`config.mk`:
```
export PLATFORM = ihp-sg13g2
export DESIGN_NAME = rand_feed_flat
export DESIGN_NICKNAME = d
export VERILOG_FILES = /design/src/rtl/rand_feed_if.sv /design/src/rtl/rand_feed.sv /design/src/flat_wrapper.sv
export SDC_FILE = /design/constraint.sdc
export NUM_CORES = 1
export LEC_CHECK = 0
export ABC_AREA = 1
export BUFFER_PORTS_ARGS = -buffer_cell sg13g2_buf_2
export CAP_MARGIN = 5
export CORE_MARGIN = 24
export CORE_UTILIZATION = 34
export DETAILED_ROUTE_END_ITERATION = 8
export HOLD_SLACK_MARGIN = 0.12
export PLACE_DENSITY = 0.57
export SETUP_SLACK_MARGIN = 0.5
export SKIP_LAST_GASP = 1
export SLEW_MARGIN = 15
export SYNTH_ARGS = -nofsm -noshare
export SYNTH_HDL_FRONTEND = slang
export SYNTH_SLANG_ARGS = --single-unit
```
`constraint.sdc`:
```
create_clock -name clk -period 1.4 [get_ports clk]
set_clock_uncertainty 0.05 [all_clocks]
set_input_delay 0.07 -clock clk [delete_from_list [all_inputs] [get_ports clk]]
set_output_delay 0.07 -clock clk [all_outputs]
set_load 0.01 [all_outputs]
```
`src/rtl/rand_feed_if.sv`:
```
// Handshake bundle between rand_feed and its seed source / randomness consumer.
// The "slave" view belongs to rand_feed: it accepts seed words and serves r.
// The "master" view belongs to the surrounding logic: it offers seeds and takes r.
interface rand_feed_if;
  logic        seed_valid;
  logic [31:0] seed_data;
  logic        seed_ready;
  logic [89:0] r;
  logic        r_valid;
  logic        r_ready;
  logic        reseed_req;

  modport master (
    output seed_valid, seed_data, r_ready,
    input  seed_ready, r, r_valid, reseed_req
  );

  modport slave (
    input  seed_valid, seed_data, r_ready,
    output seed_ready, r, r_valid, reseed_req
  );
endinterface

```
`src/rtl/rand_feed.sv`:
```
// rand_feed: 128-bit LFSR randomness source for a masked S-box stage.
// A 4-word seed loads the state, each consumed output advances it by 90 steps,
// and after RESEED_LIMIT outputs the block stalls until it is reseeded.
module rand_feed #(
  parameter int unsigned RESEED_LIMIT = 65535
) (
  input  logic        clk,
  input  logic        rst_n,
  rand_feed_if.slave  bus
);

  typedef enum logic [1:0] {UNSEEDED, LOADING, RUN, EXHAUSTED} state_t;

  localparam logic [16:0] LIMIT = 17'(RESEED_LIMIT);

  state_t       state_q, state_d;
  logic [127:0] s_q, s_d;
  logic [1:0]   wcnt_q, wcnt_d;
  logic [15:0]  ocnt_q, ocnt_d;
  logic         r_valid_q, r_valid_d;
  logic         reseed_req_q, reseed_req_d;
  logic         seed_ready_q;

  logic         accept;
  logic         take;
  logic [127:0] load_word;
  logic [16:0]  ocnt_inc;

  // 90 LFSR steps unrolled into one combinational cloud.
  function automatic logic [127:0] step90(input logic [127:0] x);
    logic [127:0] v;
    v = x;
    for (int i = 0; i < 90; i++) begin
      v = {v[126:0], v[127] ^ v[125] ^ v[100] ^ v[98]};
    end
    return v;
  endfunction

  // Next-state logic: a seed word always wins over an output handshake.
  always_comb begin
    accept    = bus.seed_valid & seed_ready_q;
    take      = r_valid_q & bus.r_ready;
    load_word = {s_q[95:0], bus.seed_data};
    ocnt_inc  = {1'b0, ocnt_q} + 17'd1;

    state_d = state_q;
    s_d     = s_q;
    wcnt_d  = wcnt_q;
    ocnt_d  = ocnt_q;

    if (accept) begin
      if (wcnt_q == 2'd3) begin
        // An all-zero seed would lock the LFSR, so substitute 1.
        s_d     = step90((load_word == 128'd0) ? 128'h1 : load_word);
        wcnt_d  = 2'd0;
        ocnt_d  = 16'd0;
        state_d = RUN;
      end else begin
        s_d    = load_word;
        wcnt_d = wcnt_q + 2'd1;
        if (wcnt_q == 2'd0) begin
          state_d = LOADING;
        end
      end
    end else if (take) begin
      s_d    = step90(s_q);
      ocnt_d = ocnt_inc[15:0];
      if (ocnt_inc == LIMIT) begin
        state_d = EXHAUSTED;
      end
    end

    r_valid_d    = (state_d == RUN);
    reseed_req_d = (state_d == EXHAUSTED);
  end

  // State, counters and registered status outputs.
  always_ff @(posedge clk or negedge rst_n) begin
    if (!rst_n) begin
      state_q      <= UNSEEDED;
      s_q          <= '0;
      wcnt_q       <= '0;
      ocnt_q       <= '0;
      r_valid_q    <= 1'b0;
      reseed_req_q <= 1'b0;
      seed_ready_q <= 1'b0;
    end else begin
      state_q      <= state_d;
      s_q          <= s_d;
      wcnt_q       <= wcnt_d;
      ocnt_q       <= ocnt_d;
      r_valid_q    <= r_valid_d;
      reseed_req_q <= reseed_req_d;
      seed_ready_q <= 1'b1;
    end
  end

  assign bus.r          = s_q[89:0];
  assign bus.r_valid    = r_valid_q;
  assign bus.reseed_req = reseed_req_q;
  assign bus.seed_ready = seed_ready_q;

endmodule

```
`src/flat_wrapper.sv`:
```
// flat-port wrapper written by rule: the top's interface ports become plain ports
module rand_feed_flat 
#(
  parameter int unsigned RESEED_LIMIT = 65535
)
  (clk, rst_n, bus_seed_valid, bus_seed_data, bus_r_ready, bus_seed_ready, bus_r, bus_r_valid, bus_reseed_req);
  rand_feed_if bus_i ();
  input  logic clk;
  input  logic rst_n;
  input wire logic [$bits(bus_i.seed_valid)-1:0] bus_seed_valid;
  input wire logic [$bits(bus_i.seed_data)-1:0] bus_seed_data;
  input wire logic [$bits(bus_i.r_ready)-1:0] bus_r_ready;
  output wire logic [$bits(bus_i.seed_ready)-1:0] bus_seed_ready;
  output wire logic [$bits(bus_i.r)-1:0] bus_r;
  output wire logic [$bits(bus_i.r_valid)-1:0] bus_r_valid;
  output wire logic [$bits(bus_i.reseed_req)-1:0] bus_reseed_req;
  assign bus_i.seed_valid = bus_seed_valid;
  assign bus_i.seed_data = bus_seed_data;
  assign bus_i.r_ready = bus_r_ready;
  assign bus_seed_ready = bus_i.seed_ready;
  assign bus_r = bus_i.r;
  assign bus_r_valid = bus_i.r_valid;
  assign bus_reseed_req = bus_i.reseed_req;
  rand_feed #(.RESEED_LIMIT(RESEED_LIMIT)) u_core (.clk(clk), .rst_n(rst_n), .bus(bus_i));
endmodule
```
==> results.tsv, run 1 <==
metric	value	unit
outcome	complete, but fails checks	
violations	hold timing, fanout limit, setup timing	
start_util	0.345	
wl_metal3	36800	µm
hold_path.class	primary input to flip-flop	
tns	-0.410	ns
htree_levels	5	
multiInputGateArea	10800	µm²
die_area	83800	µm²
crit_chain	nand2_2, nor2_2, nand3_1, buf_4, nor3_2, nand4_1, nand2_2, nand3_1, buf_1, nand2_2, nand2b_2, nor2_2	
cp_num_cells	12	
timing.hold.ws	-0.0248	ns
crit_type	flip-flop to flip-flop	
drc	0	
post-route-period-util	1.08	
gr-usage-all-layers	0.119	
first_pass_iters	5	
synth.area.top_cells	dfrbpq_1, xor2_1, xnor2_1	
first_global_vias	13134	
critPathSlowestCell	dfrbpq_2	
rows	63	
regArea	7550	µm²
place_hpwl	59300	µm
synth.net_count	1496	
dp_cells	1721	
avgRoutedWirePerCell	41.9	µm
rsz0062_at_grt	yes	
metal2_length	37800	µm
cp-start-kind	flip-flop	
root_buffer	buf_8	
synth_cell_type_count	34	
finalHoldViolCount	1	
path_common_cell	nand2_2	
maxSlewViolCount	0	
placed_area	22800	µm²
fin_ws	-0.117	ns
syn_to_final_growth	71.1	%
tap_cells	0	
grt_max_degree	17	
worstSkewPairLatency	0.38	ns
synth_area	19800	µm²
antenna_found_initial	0	
grt-ovfl-total	0	
clockBufferDepth	3	
min_delay_path_depth	4	
first_iter_violations	1703	
fin_cells	2078	
synth_top_area_share	0.373	
p_per_area	1190	nW/µm²
syn_inst	1460	
diodes	0	
synth-seq-area-share	0.373	
core-area	57500	µm²
fillers	2714	
worst_pin_slew	0.382	ns
dr_wl_metal4	12000	µm
die_h	289	µm
cpLargestDelayFamily	simple AND/OR/NAND/NOR gates	
crit_fanout	4	
gp_congestion	0.589	
synth_most_common_cell	inv_1	
ir_drop	37100	µV
grt_pass1_wl	110000	µm
synth_seq_cells	151	
syn_area_per_cell	13.6	µm²
io_pins	129	
slew_headroom	0.848	
ant_nets	0	
critical_path_arrival	1.72	ns
cts_buffers	49	
finalInstanceArea	33900	µm²
clk_pin_slew	0.03	ns
synth_flop_cell	dfrbpq_1	
p_leak	1920	nW
die_w	289	µm
crit_buf_inv	2	
drive_above_1_share	0.384	
fmax	659	MHz
end_kind	flip-flop	
ys_top_cells_by_count	inv_1, buf_1, dfrbpq_1	
via_per_inst	6.98	
yosysTopAreaCell	dfrbpq_1	
cts.sink_count	151	
cap_violations	0	
setup_viol	6	
drv_fanout	1	
io_buffers	128	
yosys_warnings	1	
post-route-min-period	1.52	ns
slowest_delay	0.19	ns
nNetsFinal	2103	
worst-r2r-cell-count	12	
vias	14508	
worstPathRequired	1.60	ns
routed_wl	87000	µm
preCtsSetupSlack	-0.0571	ns
tritoncts	built	
## cell type report
type,count,share of cell area
Inverter,201,0.0368
Clock buffer,53,0.0452
Timing Repair Buffer,728,0.374
Sequential cell,151,0.223
Tie cell,1,0.000214
Multi-Input combinational cell,935,0.320
Clock inverter,9,0.00144
## power breakdown
part	internal (mW)	switching, mW
registers	8.84	1.57
clock network	3.44	1.78
logic	11.2	13.5
## state kept, by name, summed over array words and instances, names as in the netlist
signal / cells
u_core.wcnt_q: 2
u_core.s_q: 128
u_core.bus.seed_ready: 1
u_core.bus.reseed_req: 1
u_core.state_q: 2
u_core.ocnt_q: 16
u_core.bus.r_valid: 1
## routing by layer
metal | GRT usage | vias up | part of all wire
Metal1 | - | 6153 | -
Metal2 | 0.273 | 6939 | 0.43
Metal3 | 0.192 | 1358 | 0.42
Metal4 | 0.0190 | 58 | 0.14
Metal5 | 0.000285 | - | 0.0042
## worst paths after layout
kind                                         startpoint  slack [ns]                           end
min                                      bus_seed_valid       -0.02  u_core.wcnt_q[0]$_DFFE_PN0P_
max reg2reg                u_core.ocnt_q[0]$_DFFE_PN0P_       -0.12  u_core.bus.r_valid$_DFF_PN0_
min reg2reg                u_core.ocnt_q[5]$_DFFE_PN0P_        0.27  u_core.ocnt_q[5]$_DFFE_PN0P_
max                        u_core.ocnt_q[0]$_DFFE_PN0P_       -0.12  u_core.bus.r_valid$_DFF_PN0_
max in group asynchronous                         rst_n        0.75    u_core.s_q[20]$_DFFE_PN0P_
min in group asynchronous                         rst_n        0.17    u_core.s_q[30]$_DFFE_PN0P_
## cell usage in the layout (no fill, tap or decap), drive strengths merged
cell type / synthesis / layout
a21o: 2 / 2
a21oi: 98 / 98
a221oi: 37 / 37
a22oi: 122 / 122
and2: 4 / 4
buf: 172 / 741
dfrbpq: 151 / 151
dlygate4sd2: 0 / 1
dlygate4sd3: 0 / 39
inv: 201 / 210
nand2: 95 / 95
nand2b: 24 / 24
nand3: 43 / 43
nand3b: 2 / 2
nand4: 12 / 12
nor2: 91 / 91
nor2b: 5 / 5
nor3: 28 / 28
nor4: 17 / 17
o21ai: 116 / 116
or2: 2 / 2
tiehi: 1 / 1
xnor2: 108 / 108
xor2: 129 / 129
## worst min-delay path, cell delays in order
cell and delay [ns]:
buf_2 0.06, nand2_2 0.07, buf_1 0.10, xnor2_1 0.06
## kinds of logic (layout without fill, tap and decap cells)
kind of cell,count (synthesis),count (layout),share of synthesized area
AOI/OAI and AO/OA,375,375,0.193
buffers and inverters,373,991,0.121
and+or+nand+nor,323,323,0.138
xor gates and xnor gates,237,237,0.174
DFF,151,151,0.373
other,1,1,0.000366
## what timing repair did
action                                  in CTS  in global routing
pin swaps                                  228                145
endpoints found under the setup margin     215                225
endpoints found under the hold margin       67                  5
resized for setup                          445                359
setup buffers                              156                 99
hold buffers                                39                  1
## through the flow
stage	utilization	total power, mW
after detailed placement	0.396	26.8
final	0.590	40.3
after global routing	0.590	41.7
after floorplan	-	20.3
after global placement	0.396	26.8
after CTS	0.521	35.5
No activity file was read; power rests on OpenSTA's default activity.
==> inputs of run 2 (changes only) <==
ABC_AREA = 0   (was 1)
==> results.tsv, run 2 <==
metric	value	unit	change
outcome	complete, but fails checks		unchanged
violations	fanout limit		was hold timing, fanout limit, setup timing
regArea	7590	µm²	was 7550 µm²
multiInputGateArea	12300	µm²	was 10800 µm²
nNetsFinal	2073		was 2103
slew_headroom	0.877		was 0.848
preCtsSetupSlack	-0.0795	ns	was -0.0571 ns
die_area	87400	µm²	was 83800 µm²
rsz0062_at_grt	yes		unchanged
synth_most_common_cell	xnor2_1		was inv_1
via_per_inst	6.69		was 6.98
crit_type	flip-flop to flip-flop		unchanged
tap_cells	0		unchanged
routed_wl	82500	µm	was 87000 µm
diodes	0		unchanged
ir_drop	31200	µV	was 37100 µV
critPathSlowestCell	nand4_1		was dfrbpq_2
finalHoldViolCount	0		was 1
syn_to_final_growth	56.8	%	was 71.1%
largest_reg_flops	128		unchanged
maxSlewViolCount	0		unchanged
reg_top3	u_core.s_q: 128 flops, u_core.ocnt_q: 16 flops		unchanged
syn_area_per_cell	13.8	µm²	was 13.6 µm²
post-route-util	0.547		was 0.590
layout_common_cells	xnor2_1, buf_1, buf_8		was buf_1, buf_2, inv_1
finalInstanceArea	32700	µm²	was 33900 µm²
ys_top_cells_by_count	xnor2_1, buf_1, o21ai_1		was inv_1, buf_1, dfrbpq_1
ant_nets	0		unchanged
cts_buffers	49		unchanged
synth_flop_cell	dfrbpq_1		unchanged
power	41.6	mW	was 40.3 mW
slowest_delay	0.23	ns	was 0.19 ns
placed_area	22900	µm²	was 22800 µm²
post-route-min-period	1.32	ns	was 1.52 ns
synth_cell_type_count	30		was 34
drv_fanout	1		unchanged
path_common_cell	a221oi_1		was nand2_2
core-area	59800	µm²	was 57500 µm²
vias	13678		was 14508
gr-usage-all-layers	0.113		was 0.119
fmax	758	MHz	was 659 MHz
worstPathRequired	1.59	ns	was 1.60 ns
synth.net_count	1547		was 1496
io_pins	129		unchanged
synth.area.top_cells	dfrbpq_1, xnor2_1, buf_1		was dfrbpq_1, xor2_1, xnor2_1
first_iter_violations	1354		was 1703
drc	0		unchanged
grt_max_degree	17		unchanged
synth_top_area_share	0.355		was 0.373
grt_pass1_wl	108000	µm	was 110000 µm
fin_cells	2046		was 2078
tritoncts	built		unchanged
metal2_length	36700	µm	was 37800 µm
dr_wl_metal4	8240	µm	was 12000 µm
synth_seq_cells	151		unchanged
yosys_warnings	1		unchanged
dp_cells	1690		was 1721
clk_pin_slew	0.03	ns	about the same
rows	64		was 63
first_pass_iters	5		unchanged
post-route-period-util	0.942		was 1.08
layout_commonest_cell	xnor2_1		was buf_1
worst_pin_slew	0.308	ns	was 0.382 ns
root_buffer	buf_8		unchanged
syn_inst	1511		was 1460
fillers	3126		was 2714
hold_path.class	primary input to flip-flop		unchanged
setup_viol	0		was 6
end_kind	flip-flop		unchanged
drive_above_1_share	0.377		was 0.384
p_leak	2060	nW	was 1920 nW
place_hpwl	60300	µm	was 59300 µm
synth-seq-area-share	0.355		was 0.373
start_util	0.348		was 0.345
largest_register	u_core.s_q		unchanged
crit_fanout	4		unchanged
hold_buffers	45		was 39
critical_path_arrival	1.51	ns	was 1.72 ns
gp_congestion	0.577		was 0.589
fin_ws	0.0807	ns	was -0.117 ns
crit_chain	nor4_1, nand4_1, nor4_2, buf_1, a221oi_1, a221oi_1		was nand2_2, nor2_2, nand3_1, buf_4, nor3_2, nand4_1, nand2_2, nand3_1, buf_1, nand2_2, nand2b_2, nor2_2
wl_metal3	37100	µm	was 36800 µm
first_global_vias	12392		was 13134
grt-ovfl-total	0		unchanged
clockBufferDepth	3		unchanged
yosysTopAreaCell	dfrbpq_1		unchanged
worstSkewPairLatency	0.39	ns	was 0.38 ns
die_w	296	µm	was 289 µm
antenna_found_initial	0		unchanged
avgRoutedWirePerCell	40.3	µm	was 41.9 µm
cap_violations	0		unchanged
cp-start-kind	flip-flop		unchanged
p_per_area	1270	nW/µm²	was 1190 nW/µm²
cts.sink_count	151		unchanged
synth_area	20800	µm²	was 19800 µm²
io_buffers	128		unchanged
die_h	296	µm	was 289 µm
htree_levels	5		unchanged
[run 2: cell count changes after synthesis, moves of 47 or more]
cell and change:
inv_1 -193, xnor2_1 +156, xor2_1 -124, a22oi_1 -121, buf_1 +93, nand2_1 +86, o21ai_1 +64, a21oi_1 +51
nor2_1 +47
[run 2: cell type report]
| cell class | count | area share |
|---|---|---|
| repair buffers | 740 | 0.342 |
| inverters | 5 | 0.000833 |
| clock inverters | 9 | 0.00150 |
| clock buffers | 51 | 0.0465 |
| flip-flops and latches | 151 | 0.232 |
| multi-input cells | 1089 | 0.376 |
| tie cells | 1 | 0.000222 |
[run 2: worst paths after layout]
path | from | to | slack (ns) | cells after the start
worst min-delay path | bus_seed_data[26] | u_core.s_q[90]$_DFFE_PN0P_ | 0.11 | 7
worst min register to register | u_core.s_q[110]$_DFFE_PN0P_ | u_core.s_q[110]$_DFFE_PN0P_ | 0.24 | 2
worst max register to register | u_core.s_q[47]$_DFFE_PN0P_ | u_core.s_q[90]$_DFFE_PN0P_ | 0.08 | 6
worst max-delay path | u_core.s_q[47]$_DFFE_PN0P_ | u_core.s_q[90]$_DFFE_PN0P_ | 0.08 | 6
max in group asynchronous | rst_n | u_core.s_q[23]$_DFFE_PN0P_ | 0.53 | 4
min in group asynchronous | rst_n | u_core.s_q[121]$_DFFE_PN0P_ | 0.27 | 3
[run 2: through the flow]
| step | hold WS, ns | setup TNS, ns |
|---|---|---|
| 4_1_cts | 0.0636 | 0 |
| 2_1_floorplan | 0.117 | 0 |
| 3_3_place_gp | 0.229 | -0.121 |
| 5_1_grt | 0.0902 | 0 |
| 3_5_place_dp | 0.234 | -0.0795 |
| 6_report | 0.108 | 0 |
[run 2: where the power goes]
part           internal, mW  switching [mW]
registers              8.67            1.99
clock network          3.43            1.71
logic                  13.1            12.7
total                  25.2            16.4
[run 2: worst max-delay path, delay by kind of cell (launching register included)]
kind | cells | cell delay [ns]
compound gates | 2 | 0.16
flops | 1 | 0.22
simple gates | 3 | 0.65
buf+inv | 1 | 0.11
[run 2: layer usage]
| layer | up-vias | global-route usage | part of all wire |
|---|---|---|---|
| Metal5 | - | 0.00163 | 0.0053 |
| Metal2 | 6503 | 0.257 | 0.45 |
| Metal3 | 985 | 0.193 | 0.45 |
| Metal4 | 44 | 0.00859 | 0.10 |
| Metal1 | 6146 | - | - |
[run 2: cell families after synthesis]
| group | count (synthesis) | synth area share |
|---|---|---|
| and+or+nand+nor | 420 | 0.163 |
| AOI/OAI and AO/OA | 363 | 0.167 |
| buffers and inverters | 270 | 0.0957 |
| xor gates and xnor gates | 269 | 0.187 |
| DFF | 151 | 0.355 |
| muxes | 37 | 0.0322 |
| other | 1 | 0.000348 |
[run 2: repair_timing]
action | in CTS | in global routing
gates resized for setup | 440 | 380
cloned | 0 | 0
setup buffers | 144 | 107
pin swaps | 187 | 134
endpoints found under the hold margin | 79 | 1
endpoints found under the setup margin | 239 | 329
==> inputs of run 3 (changes only) <==
CORE_UTILIZATION = 30   (was 34)
PLACE_DENSITY = 0.54   (was 0.57)
clock period = 1.2 ns   (was 1.4 ns; I/O delays follow)
==> results.tsv, run 3 (same netlist as run 2, synthesis figures left out) <==
metric	value	unit	change
avgRoutedWirePerCell	40.4	µm	was 40.3 µm
worstPathRequired	1.39	ns	was 1.59 ns
min_delay_path_depth	6		was 7
post-route-util	0.482		was 0.547
clk_pin_slew	0.03	ns	about the same
cpLargestDelayFamily	simple AND/OR/NAND/NOR gates		unchanged
drive_above_1_share	0.377		about the same
setup_viol	16		was 0
post-route-period-util	1.16		was 0.942
crit_chain	nor4_2, nand4_1, nor4_2, buf_1, a221oi_1, a221oi_1		was nor4_1, nand4_1, nor4_2, buf_1, a221oi_1, a221oi_1
crit_fanout	2		was 4
dr_wl_metal4	7580	µm	was 8240 µm
metal2_length	38400	µm	was 36700 µm
fmax	720	MHz	was 758 MHz
violations	fanout limit, setup timing		was fanout limit
grt_max_degree	17		unchanged
die_w	312	µm	was 296 µm
io_buffers	128		unchanged
post-route-min-period	1.39	ns	was 1.32 ns
diodes	0		unchanged
crit_type	flip-flop to flip-flop		unchanged
worstSkewPairLatency	0.38	ns	was 0.39 ns
maxSlewViolCount	0		unchanged
largest_register	u_core.s_q		unchanged
tritoncts	built		unchanged
cts_buffers	49		unchanged
drv_fanout	1		unchanged
p_leak	2580	nW	was 2060 nW
gr-usage-all-layers	0.110		was 0.113
grt-ovfl-total	0		unchanged
die_area	97100	µm²	was 87400 µm²
place_hpwl	65700	µm	was 60300 µm
io_pins	129		unchanged
r2r-end	u_core.s_q[90]$_DFFE_PN0P_		unchanged
worst_pin_slew	0.306	ns	was 0.308 ns
first_pass_iters	4		was 5
cap_violations	0		unchanged
drc	0		unchanged
slowest_delay	0.32	ns	was 0.23 ns
layout_common_cells	xnor2_1, buf_1, buf_2		was xnor2_1, buf_1, buf_8
first_global_vias	13072		was 12392
finalHoldViolCount	0		unchanged
slew_headroom	0.878		was 0.877
antenna_found_initial	1		was 0
routed_wl	85300	µm	was 82500 µm
fin_ws	-0.190	ns	was 0.0807 ns
die_h	312	µm	was 296 µm
via_per_inst	6.52		was 6.69
htree_levels	5		unchanged
start_util	0.303		was 0.348
ir_drop	25700	µV	was 31200 µV
clockBufferDepth	3		unchanged
end_kind	flip-flop		unchanged
vias	13786		was 13678
wl_metal3	39000	µm	was 37100 µm
first_iter_violations	1269		was 1354
syn_to_final_growth	58.9	%	was 56.8%
cp-start-kind	flip-flop		unchanged
cp_num_cells	6		unchanged
ant_nets	0		unchanged
tap_cells	0		unchanged
critical_path_arrival	1.58	ns	was 1.51 ns
crit_buf_inv	1		unchanged
hold_path.class	primary input to flip-flop		unchanged
critPathSlowestCell	nand4_1		unchanged
largest_reg_flops	128		unchanged
timing.hold.ws	0.0549	ns	was 0.108 ns
worst-r2r-cell-count	6		unchanged
holdPathEnd	u_core.s_q[90]$_DFFE_PN0P_		unchanged
root_buffer	buf_8		unchanged
preCtsSetupSlack	-0.319	ns	was -0.0795 ns
power	48.6	mW	was 41.6 mW
p_per_area	1470	nW/µm²	was 1270 nW/µm²
nNetsFinal	2142		was 2073
outcome	complete, but fails checks		unchanged
grt_pass1_wl	116000	µm	was 108000 µm
rsz0062_at_grt	yes		unchanged
r2r_slack	-0.19	ns	was 0.08 ns
reg_top3	u_core.s_q: 128 flops, u_core.ocnt_q: 16 flops		unchanged
r2r-start	u_core.s_q[78]$_DFFE_PN0P_		was u_core.s_q[47]$_DFFE_PN0P_
highest_layer	Metal5		unchanged
gp_congestion	0.549		was 0.577
rows	69		was 64
cts.sink_count	151		unchanged
min-delay-start	bus_seed_data[17]		was bus_seed_data[26]
core-area	68700	µm²	was 59800 µm²
==> run 3: area by class of cell <==
class,instances,area (µm²)
Fill cell,3887,35600
Timing Repair Buffer,809,11700
Clock inverter,9,49.0
Clock buffer,50,1510
Multi-Input combinational cell,1089,12300
Sequential cell,151,7540
Inverter,5,27.2
Tie cell,1,7.26
==> run 3: metrics by stage <==
step / TNS [ns] / instances / area, µm²
after global placement: -1.99 / 1833 / 24500
after detailed placement: -4.23 / 1834 / 24500
after CTS: -0.163 / 2041 / 30500
final: -0.563 / 2114 / 33100
after global routing: -2.56 / 2114 / 33100
after floorplan: 0 / 1511 / 23200
==> run 3: power breakdown <==
group / internal (mW) / switching [mW] / total [mW]
Combinational: 15.4 / 15.3 / 30.7
Sequential: 10.0 / 1.88 / 11.9
Clock: 3.99 / 2.00 / 5.99
Total: 29.5 / 19.2 / 48.6
==> run 3: tightest hold or removal path, cell delays in order <==
cell	delay [ns]
buf_2	0.07
nor4_2	0.05
nand4_1	0.07
nor4_1	0.06
a221oi_1	0.10
a221oi_1	0.04
==> run 3: worst max-delay path by stage <==
| stage | startpoint | to | slack [ns] |
|---|---|---|---|
| 6_report | u_core.s_q[78]$_DFFE_PN0P_ | u_core.s_q[90]$_DFFE_PN0P_ | -0.19 |
| 5_1_grt | u_core.s_q[78]$_DFFE_PN0P_ | u_core.s_q[90]$_DFFE_PN0P_ | -0.25 |
| 4_1_cts | u_core.s_q[78]$_DFFE_PN0P_ | u_core.s_q[90]$_DFFE_PN0P_ | -0.16 |
| 3_5_place_dp | u_core.s_q[35]$_DFFE_PN0P_ | u_core.s_q[90]$_DFFE_PN0P_ | -0.32 |
| 3_3_place_gp | u_core.s_q[35]$_DFFE_PN0P_ | u_core.s_q[90]$_DFFE_PN0P_ | -0.38 |
| 2_1_floorplan | u_core.ocnt_q[2]$_DFFE_PN0P_ | u_core.bus.r_valid$_DFF_PN0_ | 0.03 |
==> run 3: per-layer routing <==
| layer | track usage | vias up |
|---|---|---|
| Metal3 | 0.186 | 845 |
| Metal5 | 0 | - |
| Metal4 | 0.0126 | 27 |
| Metal2 | 0.249 | 6641 |
| Metal1 | - | 6273 |
==> run 3: repair_timing <==
action                                 in CTS  in global routing
setup buffers                             113                 71
endpoints found under the hold margin      61                 12
setup endpoints to repair                 243                310
pin swaps                                 175                137
gates cloned                                0                  0
hold buffers                               35                  2
resized for setup                         455                272
